### config.mk
export PLATFORM = asap7
export DESIGN_NAME = u_exec_sequencer_flat
export DESIGN_NICKNAME = d
export VERILOG_FILES = /design/src/rtl/u_exec_sequencer_pkg.sv /design/src/rtl/u_exec_sequencer_if.sv /design/src/rtl/u_exec_sequencer.sv /design/src/flat_wrapper.sv
export SDC_FILE = /design/constraint.sdc
export NUM_CORES = 1
export LEC_CHECK = 0
export ABC_AREA = 1
export BUFFER_PORTS_ARGS = -buffer_cell BUFx2_ASAP7_75t_R
export CORE_UTILIZATION = 56
export CORNER = BC
export CTS_BUF_LIST = BUFx8_ASAP7_75t_R
export DETAILED_ROUTE_END_ITERATION = 10
export GPL_TIMING_DRIVEN = 1
export PLACE_DENSITY = 0.84
export SYNTH_ARGS = -nofsm -noshare
export SYNTH_HDL_FRONTEND = slang
export SYNTH_SLANG_ARGS = --single-unit
### constraint.sdc
# times in ps, capacitances in fF
create_clock -name clk -period 230 [get_ports clk]
set_clock_uncertainty 10 [all_clocks]
set_input_delay 57.5 -clock clk [delete_from_list [all_inputs] [get_ports clk]]
set_output_delay 57.5 -clock clk [all_outputs]
set_load 10 [all_outputs]
### src/rtl/u_exec_sequencer_pkg.sv
// Shared constants and state encoding for the U-type execute sequencer.
package u_exec_sequencer_pkg;

  localparam logic [6:0] OP_LUI   = 7'b0110111;
  localparam logic [6:0] OP_AUIPC = 7'b0010111;

  localparam logic [1:0] PCOP_NEXT = 2'b00;
  localparam logic [1:0] PCOP_JUMP = 2'b01;
  localparam logic [1:0] PCOP_HOLD = 2'b10;
  localparam logic [1:0] PCOP_BAD  = 2'b11;

  typedef enum logic [2:0] {
    ST_IDLE,
    ST_FETCH,
    ST_DECODE,
    ST_EXEC,
    ST_WB,
    ST_HALT
  } state_e;

  function automatic logic is_supported(input logic [6:0] op);
    return (op == OP_LUI) || (op == OP_AUIPC);
  endfunction

endpackage

### src/rtl/u_exec_sequencer_if.sv
// Instruction-memory, execute-unit and register-file signals of the sequencer.
interface u_exec_sequencer_if;
  logic        imem_req;
  logic [31:0] imem_addr;
  logic        imem_ack;
  logic [31:0] imem_rdata;
  logic [6:0]  ex_op;
  logic [19:0] ex_imm;
  logic [31:0] ex_pcvalue;
  logic [31:0] ex_out;
  logic [1:0]  ex_pcop;
  logic        rf_we;
  logic [4:0]  rf_waddr;
  logic [31:0] rf_wdata;

  modport master (
    output imem_req, imem_addr, ex_op, ex_imm, ex_pcvalue, rf_we, rf_waddr, rf_wdata,
    input  imem_ack, imem_rdata, ex_out, ex_pcop
  );

  modport slave (
    input  imem_req, imem_addr, ex_op, ex_imm, ex_pcvalue, rf_we, rf_waddr, rf_wdata,
    output imem_ack, imem_rdata, ex_out, ex_pcop
  );
endinterface

### src/rtl/u_exec_sequencer.sv
// Multi-cycle FETCH/DECODE/EXEC/WB controller for the LUI/AUIPC execute unit.
module u_exec_sequencer
  import u_exec_sequencer_pkg::*;
#(
  parameter logic [31:0] RESET_PC = 32'h0000_0000,
  parameter int unsigned XLEN     = 32
) (
  input  logic                   clk,
  input  logic                   rst_n,
  input  logic                   run,
  u_exec_sequencer_if.master     bus,
  output logic [XLEN-1:0]        pc,
  output logic                   halted,
  output logic                   illegal
);

  state_e          state_q, state_d;
  logic [XLEN-1:0] pc_q, pc_d;
  logic [XLEN-1:0] instr_q;
  logic [XLEN-1:0] result_q;
  logic [XLEN-1:0] ex_pcvalue_q;
  logic [6:0]      ex_op_q;
  logic [19:0]     ex_imm_q;
  logic [1:0]      pcop_q;
  logic            illegal_q, illegal_d;

  always_comb begin
    state_d   = state_q;
    pc_d      = pc_q;
    illegal_d = illegal_q;
    unique case (state_q)
      ST_IDLE:   if (run) state_d = ST_FETCH;
      ST_FETCH:  if (bus.imem_ack) state_d = ST_DECODE;
      ST_DECODE: begin
        if (is_supported(instr_q[6:0])) begin
          state_d = ST_EXEC;
        end else begin
          illegal_d = 1'b1;
          state_d   = ST_HALT;
        end
      end
      ST_EXEC:   state_d = ST_WB;
      ST_WB: begin
        state_d = run ? ST_FETCH : ST_IDLE;
        unique case (pcop_q)
          PCOP_NEXT: pc_d = pc_q + XLEN'(4);
          PCOP_JUMP: pc_d = result_q & ~XLEN'(3);
          PCOP_HOLD: pc_d = pc_q;
          PCOP_BAD: begin
            illegal_d = 1'b1;
            state_d   = ST_HALT;
          end
          default:   pc_d = pc_q;
        endcase
      end
      ST_HALT:   state_d = ST_HALT;
      default:   state_d = ST_IDLE;
    endcase
  end

  always_ff @(posedge clk or negedge rst_n) begin
    if (!rst_n) begin
      state_q      <= ST_IDLE;
      pc_q         <= RESET_PC;
      instr_q      <= '0;
      result_q     <= '0;
      ex_pcvalue_q <= RESET_PC;
      ex_op_q      <= '0;
      ex_imm_q     <= '0;
      pcop_q       <= PCOP_NEXT;
      illegal_q    <= 1'b0;
    end else begin
      state_q   <= state_d;
      pc_q      <= pc_d;
      illegal_q <= illegal_d;
      if (state_q == ST_FETCH && bus.imem_ack) instr_q <= bus.imem_rdata;
      // Execute-unit operands stay frozen from DECODE until the next DECODE.
      if (state_q == ST_DECODE) begin
        ex_op_q      <= instr_q[6:0];
        ex_imm_q     <= instr_q[31:12];
        ex_pcvalue_q <= pc_q;
      end
      if (state_q == ST_EXEC) begin
        result_q <= bus.ex_out;
        pcop_q   <= bus.ex_pcop;
      end
    end
  end

  assign bus.imem_req   = (state_q == ST_FETCH);
  assign bus.imem_addr  = pc_q;
  assign bus.ex_op      = ex_op_q;
  assign bus.ex_imm     = ex_imm_q;
  assign bus.ex_pcvalue = ex_pcvalue_q;
  // x0 is hardwired to zero, so its write strobe is suppressed.
  assign bus.rf_we      = (state_q == ST_WB) && (instr_q[11:7] != 5'd0);
  assign bus.rf_waddr   = instr_q[11:7];
  assign bus.rf_wdata   = result_q;
  assign pc             = pc_q;
  assign halted         = (state_q == ST_HALT);
  assign illegal        = illegal_q;

endmodule

### src/flat_wrapper.sv
// flat-port wrapper written by rule: the top's interface ports become plain ports
module u_exec_sequencer_flat import u_exec_sequencer_pkg::*;
#(
  parameter logic [31:0] RESET_PC = 32'h0000_0000,
  parameter int unsigned XLEN     = 32
)
  (clk, rst_n, run, pc, halted, illegal, bus_imem_req, bus_imem_addr, bus_ex_op, bus_ex_imm, bus_ex_pcvalue, bus_rf_we, bus_rf_waddr, bus_rf_wdata, bus_imem_ack, bus_imem_rdata, bus_ex_out, bus_ex_pcop);
  u_exec_sequencer_if bus_i ();
  input  logic clk;
  input  logic rst_n;
  input  logic run;
  output logic [XLEN-1:0] pc;
  output logic halted;
  output logic illegal;
  output wire logic [$bits(bus_i.imem_req)-1:0] bus_imem_req;
  output wire logic [$bits(bus_i.imem_addr)-1:0] bus_imem_addr;
  output wire logic [$bits(bus_i.ex_op)-1:0] bus_ex_op;
  output wire logic [$bits(bus_i.ex_imm)-1:0] bus_ex_imm;
  output wire logic [$bits(bus_i.ex_pcvalue)-1:0] bus_ex_pcvalue;
  output wire logic [$bits(bus_i.rf_we)-1:0] bus_rf_we;
  output wire logic [$bits(bus_i.rf_waddr)-1:0] bus_rf_waddr;
  output wire logic [$bits(bus_i.rf_wdata)-1:0] bus_rf_wdata;
  input wire logic [$bits(bus_i.imem_ack)-1:0] bus_imem_ack;
  input wire logic [$bits(bus_i.imem_rdata)-1:0] bus_imem_rdata;
  input wire logic [$bits(bus_i.ex_out)-1:0] bus_ex_out;
  input wire logic [$bits(bus_i.ex_pcop)-1:0] bus_ex_pcop;
  assign bus_imem_req = bus_i.imem_req;
  assign bus_imem_addr = bus_i.imem_addr;
  assign bus_ex_op = bus_i.ex_op;
  assign bus_ex_imm = bus_i.ex_imm;
  assign bus_ex_pcvalue = bus_i.ex_pcvalue;
  assign bus_rf_we = bus_i.rf_we;
  assign bus_rf_waddr = bus_i.rf_waddr;
  assign bus_rf_wdata = bus_i.rf_wdata;
  assign bus_i.imem_ack = bus_imem_ack;
  assign bus_i.imem_rdata = bus_imem_rdata;
  assign bus_i.ex_out = bus_ex_out;
  assign bus_i.ex_pcop = bus_ex_pcop;
  u_exec_sequencer #(.RESET_PC(RESET_PC), .XLEN(XLEN)) u_core (.clk(clk), .rst_n(rst_n), .run(run), .bus(bus_i), .pc(pc), .halted(halted), .illegal(illegal));
endmodule
==> results by group, run 1 <==
Synth
  – Cell variety after synth: 37
  – Ys Warns: 1
  – Post-synthesis sequential area ratio: 48.8%
  – Post-Synthesis Cells: 890
  – Register bit total from synthesis: 157
  – Syn avg cell area: 0.137 um^2
  – Yosys top cell by area: DFFASRHQNx1
  – Mapped Area: 122 um^2
  – Top cells by area, synth: DFFASRHQNx1 (49%), AO21x1 (11%), NOR2x1 (10%), INVx1 (5.0%), BUFx2 (3.8%)
  – Top cell type's share of synthesized area: 48.8%

STA
  – Setup ws final: -25.9 ps
  – Hold Vio Cnt, Final: 0
  – Worst slew pin tran: 155 ps
  – Pins over their slew limit: 0
  – Tcrit/Tclk final: 111%
  – Unrepaired setup endpoints after global routing: true
  – Fmax: 3910 MHz
  – Slew Limit Headroom: 51.7%
  – Final Critical Period: 256 ps
  – Endpoints failing setup: 26

Final layout
  – Antenna cell count: 0
  – Layout cell share with drive strength beyond 1: 30.0%
  – Most common cell after layout, fill and taps aside: BUFx2
  – Nets: 1340
  – Area delta synth->final: 27.4%
  – Fin area: 155 um^2
  – Multi-input gate area in the final layout: 48.7 um^2
  – Register area: 59.5 um^2
  – Commonest non-fill, non-tap cells in the layout: BUFx2 (221), DFFASRHQNx1 (157), TIEHIx1 (157), AO21x1 (147), NOR2x1 (137)
  – Fillcell total: 1034

Floorplan
  – Core ar.: 214 um^2
  – Placement Rows: 54
  – Die area: 281 um^2
  – Initial Util: 56.9%
  – Die Span X: 16.8 um
  – Ports: 234
  – Die Y: 16.8 um

Detailed routing
  – Post-Route WL: 2.75 mm
  – M4 Wirelength: 352 um
  – M2 WL: 848 um
  – DR iter-0 viols: 261
  – Routed M3 length: 1.40 mm
  – Drt wl/cell: 1.98 um
  – Drt first pass iters: 4
  – Vias: 9064
  – Post-route ant nets: 0
  – Drt drc: 0
  – Vias per cell: 6.52

Clocking
  – H-Tree Depth: 4
  – Clock latency on the worst-skew pair: 53 ps
  – Clk buf depth: 2
  – CTS Buf Count: 17
  – Root buf cell: BUFx8
  – Clock transition at path regs: 17 ps
  – CTS Hold Bufs: 0
  – # clock sinks: 157
  – CTS tree: built

GRT
  – First-pass GRT wire length: 4.30 mm
  – Largest net degree at the start of global routing: 66
  – All-Layer GR Usage: 11.9%
  – Total congestion overflow: 0
  – Vias in the first global route: 8538

Placement
  – PortBufs: 227
  – Placed cell area: 145 um^2
  – Routability cong.: 0.616
  – Pre-CTS WS: 28.2 ps
  – Post-detail-place hpwl: 2.07 mm

Critical path
  – Setup crit start kind: register
  – Bufs and invs on worst path: 3
  – Max stage delay on crit path: 60 ps
  – Sequence of cells on the critical path: BUFx3 > BUFx3 > NAND2x1 > NOR2x2 > BUFx24 > NOR2x1 > AO21x1
  – CP max stage cell: DFFASRHQNx1
  – Critical Path Sink Type: register
  – Crit path DAT: 282 ps
  – Worst path required time: 256 ps
  – Maximum fanout along the worst path: 65
  – Kind of critical path: reg -> reg
  – CP delay by family, top: flip-flops
  – CP dominant cell by count: BUFx3

Pwr
  – PwrDens: 46100 mW/mm^2
  – Leakage: 72.4 nW
  – VDD IR-drop max: 13.1 mV

Run status
  – Status: complete, but fails checks
  – Failing checks: negative setup slack

Flow run
  – Max cap viols: 0

Worst hold path
  – Hold Path Class: in -> async
==> power by group <==
part	switching (W)	internal (W)
sequential	0.000337	0.00161
clock	0.000514	0.000411
combinational	0.00293	0.00135
==> cell usage after synthesis <==
cell type and n:
INVx2 5, NAND3x2 1, NAND3x1 2, BUFx12f 3, NOR3x1 1, OR3x1 1
INVx4 2, XOR2x2 2, AOI22x1 7, OAI21x1 26, BUFx3 11, NOR2x1 140
NAND2x1 50, AOI21x1 12, DFFASRHQNx1 157, AO32x1 4, OA211x2 1, INVx1 140
AO22x1 1, OAI22x1 10, TIEHIx1 1, NAND2x2 9, AND3x1 40, AND2x4 2
NOR2x2 11, XOR2x1 3, BUFx6f 4, BUFx2 64, BUFx4f 3, AND2x2 10
AND4x1 4, OA22x2 1, OA21x2 12, OR2x2 1, AO21x1 147, TIELOx1 1
OR4x1 1
==> logic make-up (layout without fill, tap and decap cells) <==
| kind of cell | count (synthesis) | after routing | synth area share (%) |
|---|---|---|---|
| simple gates | 273 | 273 | 21.1 |
| buf+inv | 232 | 464 | 11.4 |
| compound gates | 221 | 221 | 17.9 |
| flops | 157 | 157 | 48.8 |
| xor+xnor | 5 | 5 | 0.694 |
| other cells | 2 | 163 | 0.0718 |
==> per-layer routing <==
metal  vias up  track usage, %  part of all wire [%]
M1        3344               -                     -
M2        4788            24.9                    31
M3         759            24.9                    51
M4         173            4.26                    13
M5           0            4.44                   5.6
M6           0               0                     0
M7           -               0                     0
==> registers in the layout (all words and copies together) (netlist names) <==
name / count
u_core.pcop_q: 2
u_core.bus.rf_wdata: 32
u_core.instr_q: 32
u_core.state_q: 3
u_core.bus.imem_addr: 30
u_core.bus.ex_op: 7
u_core.illegal: 1
u_core.bus.ex_imm: 20
u_core.bus.ex_pcvalue: 30
==> path summary, 6_finish.rpt <==
path / start / end / slack, ps / cells past startpoint
max: u_core.state_q[2] / u_core.bus.ex_pcvalue[3] / -26 / 7
min: rst_n / u_core.bus.ex_pcvalue[28] / 5 / 1
max reg2reg: u_core.state_q[2] / u_core.bus.ex_pcvalue[3] / -26 / 7
min reg2reg: u_core.bus.rf_wdata[23] / u_core.bus.imem_addr[23] / 35 / 2
max in group asynchronous: rst_n / u_core.bus.ex_imm[8] / 130 / 2
min in group clk: bus_imem_rdata[16] / u_core.instr_q[16] / 5 / 2
==> per-stage QoR <==
step,util [%],power (W),instances,hold WS [ps],setup TNS (ps)
global placement,67.6,0.00603,1326,34.8,0
global route,72.5,0.00734,1391,3.50,-567
floorplan,-,0.00542,1051,30.6,0
finish,72.5,0.00716,1391,4.88,-364
detailed placement,67.6,0.00606,1326,35.5,0
CTS,71.8,0.00708,1377,6.34,-13.1
==> worst reg2reg max path, stage delays in order (launching register included) <==
cell and delay (ps):
DFFASRHQNx1 60, BUFx3 22, BUFx3 13, NAND2x1 15
NOR2x2 15, BUFx24 24, NOR2x1 67, AO21x1 16
==> final cells by class <==
cell class                      count  share of cell area [%]
Sequential cell                   157                    38.3
Multi-Input combinational cell    499                    31.3
Timing Repair Buffer              285                    15.0
Tie cell                          163                    4.59
Inverter                          147                    4.31
Clock inverter                     15                    2.49
Tap cell                          108                    2.03
Clock buffer                       17                    1.91
==> repair_timing <==
item                                   CTS  global route
cloned                                   0             0
setup endpoints to repair               35            23
pin swaps                                3             4
setup buffers                           19            14
resized for setup                       16            10
endpoints found under the hold margin    0             0
No activity file was read; power rests on OpenSTA's default activity.
==> inputs of run 2 (changes only) <==
--- a/config.mk
+++ b/config.mk
@@ -12,7 +12,7 @@
 export CTS_BUF_LIST = BUFx8_ASAP7_75t_R
 export DETAILED_ROUTE_END_ITERATION = 10
 export GPL_TIMING_DRIVEN = 1
-export PLACE_DENSITY = 0.84
+export PLACE_DENSITY = 0.95
 export SYNTH_ARGS = -nofsm -noshare
 export SYNTH_HDL_FRONTEND = slang
 export SYNTH_SLANG_ARGS = --single-unit
==> run 2 against run 1 <==
- combinational power barely moved
- the run still ends with negative setup slack unresolved
- global-route usage grew 0.27 points
- first-iteration DRC count fell by 18%
- critical endpoint is now bus_rf_we
==> results by group, run 2 (synthesis results as in run 1) <==
Run status
  – Status: complete, but fails checks
  – Failing checks: negative setup slack

Detailed routing
  – Drt first pass iters: 4
  – DR iter-0 viols: 214
  – Vias per cell: 6.66
  – M2 WL: 814 um
  – Routed M3 length: 1.51 mm
  – Drt drc: 0
  – Post-route ant nets: 0
  – Vias: 9255
  – Drt wl/cell: 2.09 um
  – M4 Wirelength: 404 um
  – Post-Route WL: 2.91 mm

Floorplan
  – Core ar.: 214 um^2
  – Die area: 281 um^2
  – Placement Rows: 54
  – Die Span X: 16.8 um
  – Die Y: 16.8 um
  – Initial Util: 56.9%
  – Ports: 234

STA
  – Endpoints failing setup: 3
  – Setup ws final: -3.15 ps
  – Worst slew pin tran: 105 ps
  – Fmax: 4290 MHz
  – Unrepaired setup endpoints after global routing: true
  – Tcrit/Tclk final: 101%
  – Final Critical Period: 233 ps
  – Hold Vio Cnt, Final: 0
  – Pins over their slew limit: 0
  – Slew Limit Headroom: 67.1%

Final layout
  – Finished Core Util: 72.7%
  – Most common cell after layout, fill and taps aside: BUFx2
  – Area delta synth->final: 27.7%
  – Antenna cell count: 0
  – Commonest non-fill, non-tap cells in the layout: BUFx2 (223), DFFASRHQNx1 (157), TIEHIx1 (157), AO21x1 (147), NOR2x1 (139)
  – Nets: 1338
  – Layout cell share with drive strength beyond 1: 29.7%

GRT
  – Largest net degree at the start of global routing: 66
  – Vias in the first global route: 8813
  – Total congestion overflow: 0
  – First-pass GRT wire length: 4.41 mm
  – All-Layer GR Usage: 12.2%

Clocking
  – Clk buf depth: 2
  – Clock latency on the worst-skew pair: 50 ps
  – Clock transition at path regs: 16 ps
  – H-Tree Depth: 4
  – CTS Buf Count: 17
  – # clock sinks: 157
  – Root buf cell: BUFx8
  – CTS tree: built

Flow run
  – Max cap viols: 0

Critical path
  – Kind of critical path: reg -> out
  – Crit path DAT: 166 ps
  – Critical Path Sink Type: output port
  – Worst path required time: 163 ps
  – FF-to-FF path depth: 10
  – Setup crit start kind: register
  – Maximum fanout along the worst path: 2

Pwr
  – Leakage: 71.6 nW
  – PwrDens: 46100 mW/mm^2
  – VDD IR-drop max: 13.3 mV
  – Total power: 0.00718 W

Worst hold path
  – Hold Path Class: in -> async

Placement
  – Post-detail-place hpwl: 2.09 mm
  – PortBufs: 227
  – Routability cong.: 0.611
-- run 2: timing repair --
| item | in CTS | in global routing |
|---|---|---|
| setup buffers | 17 | 16 |
| resized for setup | 16 | 5 |
| setup endpoints to repair | 31 | 21 |
| pin swaps | 1 | 3 |
| hold buffers | 0 | 0 |
-- run 2: cell type report --
cell class              instances  area (um^2)
repair buffers                283         22.9
fillers                       915         58.5
tie cells                     163         7.13
clock inverters                15         4.67
well taps                     108         3.15
flip-flops and latches        157         59.5
clock buffers                  17         2.97
multi-input cells             499         48.7
inverters                     147         6.65
-- run 2: power by group --
part | internal (W) | switching [W]
clock network | 0.000412 | 0.000515
logic | 0.00135 | 0.00296
registers | 0.00161 | 0.000342
total | 0.00337 | 0.00381
-- run 2: worst paths after layout --
path	start	end	slack, ps
max in group asynchronous	rst_n	u_core.bus.rf_wdata[2]	132
hold / removal	rst_n	u_core.bus.ex_pcvalue[30]	7
min in group clk	bus_imem_rdata[22]	u_core.instr_q[22]	7
hold reg to reg	u_core.bus.imem_addr[3]	u_core.bus.imem_addr[3]	37
setup / recovery	u_core.state_q[1]	bus_rf_we	-3
setup reg to reg	u_core.state_q[2]	u_core.bus.imem_addr[17]	6
-- run 2: per-layer routing --
layer	GRT usage, %	part of all wire [%]
M7	0	0
M3	25.8	52
M4	4.73	14
M5	4.97	6.2
M6	0	0
M2	24.3	28
-- run 2: metrics by stage --
step	setup slack, ps	instance area, um^2	instances	hold WS, ps	setup TNS (ps)
2_1_floorplan	22.8	129	1051	30.6	0
3_3_place_gp	29.7	144	1324	34.7	0
3_5_place_dp	26.1	144	1324	35.2	0
4_1_cts	-4.01	154	1373	6.24	-9.96
5_1_grt	-9.61	156	1389	4.91	-22.6
6_report	-3.15	156	1389	6.77	-6.23
-- run 2: critical path, stage by stage, from the launching register on --
cell and delay, ps:
DFFASRHQNx1 53, INVx4 10, NOR2x2 11, NAND2x2 11
AOI21x1 9, BUFx6f 19
==> inputs of run 3 (changes only) <==
--- a/config.mk
+++ b/config.mk
@@ -7,12 +7,12 @@
 export LEC_CHECK = 0
 export ABC_AREA = 1
 export BUFFER_PORTS_ARGS = -buffer_cell BUFx2_ASAP7_75t_R
-export CORE_UTILIZATION = 56
+export CORE_UTILIZATION = 51
 export CORNER = BC
 export CTS_BUF_LIST = BUFx8_ASAP7_75t_R
 export DETAILED_ROUTE_END_ITERATION = 10
 export GPL_TIMING_DRIVEN = 1
-export PLACE_DENSITY = 0.95
+export PLACE_DENSITY = 0.91
 export SYNTH_ARGS = -nofsm -noshare
 export SYNTH_HDL_FRONTEND = slang
 export SYNTH_SLANG_ARGS = --single-unit
==> constraint.sdc (replaced) <==
# times in ps, capacitances in fF
create_clock -name clk -period 202 [get_ports clk]
set_clock_uncertainty 10 [all_clocks]
set_input_delay 50.5 -clock clk [delete_from_list [all_inputs] [get_ports clk]]
set_output_delay 50.5 -clock clk [all_outputs]
set_load 10 [all_outputs]
==> run 3 against run 2 <==
- the run still ends with negative setup slack unresolved
- clock power up 14%
- combinational power up 37%
- utilization up 1.5 points
- highest routed layer unchanged
==> results by group, run 3 (synthesis results as in run 1) <==
GRT
  – First-pass GRT wire length: 4.66 mm
  – Largest net degree at the start of global routing: 57
  – All-Layer GR Usage: 12.0%
  – Total congestion overflow: 0
  – Vias in the first global route: 9129

Placement
  – PortBufs: 227
  – Routability cong.: 0.628
  – Post-detail-place hpwl: 2.14 mm
  – Pre-CTS WS: 7.42 ps
  – Dpl cells: 1347

Detailed routing
  – Vias per cell: 6.81
  – Drt drc: 0
  – Vias: 10300
  – Drt first pass iters: 4
  – DR iter-0 viols: 211
  – Post-route ant nets: 0
  – Drt wl/cell: 2.29 um
  – Post-Route WL: 3.44 mm

Clocking
  – Clock transition at path regs: 15 ps
  – CTS Buf Count: 17
  – Clock latency on the worst-skew pair: 52 ps
  – Root buf cell: BUFx8
  – Clk buf depth: 2
  – H-Tree Depth: 4
  – CTS tree: built
  – # clock sinks: 157

Final layout
  – Nets: 1452
  – Finished Core Util: 74.2%
  – Commonest non-fill, non-tap cells in the layout: BUFx2 (176), DFFASRHQNx1 (157), TIEHIx1 (157), AO21x1 (147), NOR2x1 (137)
  – Multi-input gate area in the final layout: 49.4 um^2
  – Fillcell total: 842
  – Antenna cell count: 0
  – Finished Layout Cells: 1507
  – Most common cell after layout, fill and taps aside: BUFx2
  – Register area: 59.5 um^2
  – Layout cell share with drive strength beyond 1: 37.8%
  – Area delta synth->final: 41.6%

STA
  – Hold Vio Cnt, Final: 0
  – Endpoints failing setup: 30
  – Unrepaired setup endpoints after global routing: true
  – Worst slew pin tran: 109 ps
  – Final Critical Period: 227 ps
  – Fmax: 4400 MHz
  – Pins over their slew limit: 0
  – Setup ws final: -25.2 ps
  – Setup_tns: -192 ps
  – Tcrit/Tclk final: 112%
  – Slew Limit Headroom: 66.1%
  – WHS: 2.42 ps

Floorplan
  – Die area: 305 um^2
  – Core ar.: 233 um^2
  – Placement Rows: 56
  – Ports: 234
  – Die Span X: 17.5 um
  – Initial Util: 52.4%
  – Die Y: 17.5 um

Run status
  – Status: complete, but fails checks
  – Failing checks: negative setup slack

Pwr
  – PwrDens: 52800 mW/mm^2
  – Leakage: 89.7 nW
  – VDD IR-drop max: 17.4 mV

Critical path
  – Crit path DAT: 167 ps
  – Maximum fanout along the worst path: 3
  – Setup crit start kind: register
  – Critical Path Sink Type: output port
  – Worst path required time: 142 ps
  – Flop-to-flop setup slack: -10 ps
  – Kind of critical path: reg -> out

Flow run
  – Max cap viols: 0

Worst hold path
  – Hold Path Class: in -> reg
==> run 3: changes by cell type in the layout (fill, tap and decap cells not counted), moves of 17 or more <==
cell	before	now
BUFx4f	0	17
BUFx6f	9	51
BUFx3	47	135
BUFx2	223	176
INVx1	136	111
==> run 3: per-stage QoR <==
step,power [W],cell area (um^2)
after detailed placement,0.00699,146
after CTS,0.00855,163
after floorplan,0.00618,129
after global routing,0.00931,173
after global placement,0.00693,146
final,0.00912,173
==> run 3: path summary, 6_finish.rpt <==
check                                      endpoint                     from  cells after the start
min                              u_core.instr_q[13]       bus_imem_rdata[13]                      2
max reg2reg                u_core.bus.imem_addr[29]  u_core.bus.imem_addr[2]                      8
min in group asynchronous         u_core.instr_q[9]                    rst_n                      2
max                                          halted        u_core.state_q[1]                      3
max in group asynchronous  u_core.bus.imem_addr[28]                    rst_n                      3
min reg2reg                u_core.bus.imem_addr[24]  u_core.bus.rf_wdata[24]                      2
==> run 3: final cells by class <==
class | instances | share of cell area, %
Clock buffer | 17 | 1.72
Clock inverter | 15 | 2.54
Inverter | 147 | 4.27
Multi-Input combinational cell | 499 | 28.6
Sequential cell | 157 | 34.5
Tap cell | 112 | 1.89
Tie cell | 163 | 4.13
Timing Repair Buffer | 396 | 22.3
Timing Repair inverter | 1 | 0.0845
==> run 3: timing repair <==
action                     in CTS  in global routing
resized for setup             162                120
setup buffers                  50                 47
pin swaps                       1                 33
hold endpoints to repair       37                  7
hold buffers                   21                  7
gates cloned                    0                  5
setup endpoints to repair      65                164
==> run 3: worst max-delay path, cell delays in order, from the launching register on <==
cell and delay [ps]:
DFFASRHQNx1 52, BUFx3 22, AND3x4 24, BUFx12f 15
==> run 3: per-layer routing <==
| layer | vias to the layer above | wire length, um | part of all wire, % | global-route usage (%) |
|---|---|---|---|---|
| M6 | 0 | 0 | 0 | 0 |
| M5 | 0 | 182 | 5.3 | 4.33 |
| M4 | 193 | 502 | 15 | 4.28 |
| M2 | 5431 | 923 | 27 | 24.1 |
| M1 | 3564 | - | - | - |
| M3 | 1074 | 1840 | 53 | 25.9 |
| M7 | - | 0 | 0 | 0 |
==> run 3: report_power, final <==
group	leakage (nW)	internal [W]	switching, W	total, W
registers	17.6	0.00183	0.000363	0.00219
logic	67.8	0.00219	0.00368	0.00587
clock network	4.37	0.000467	0.000592	0.00106
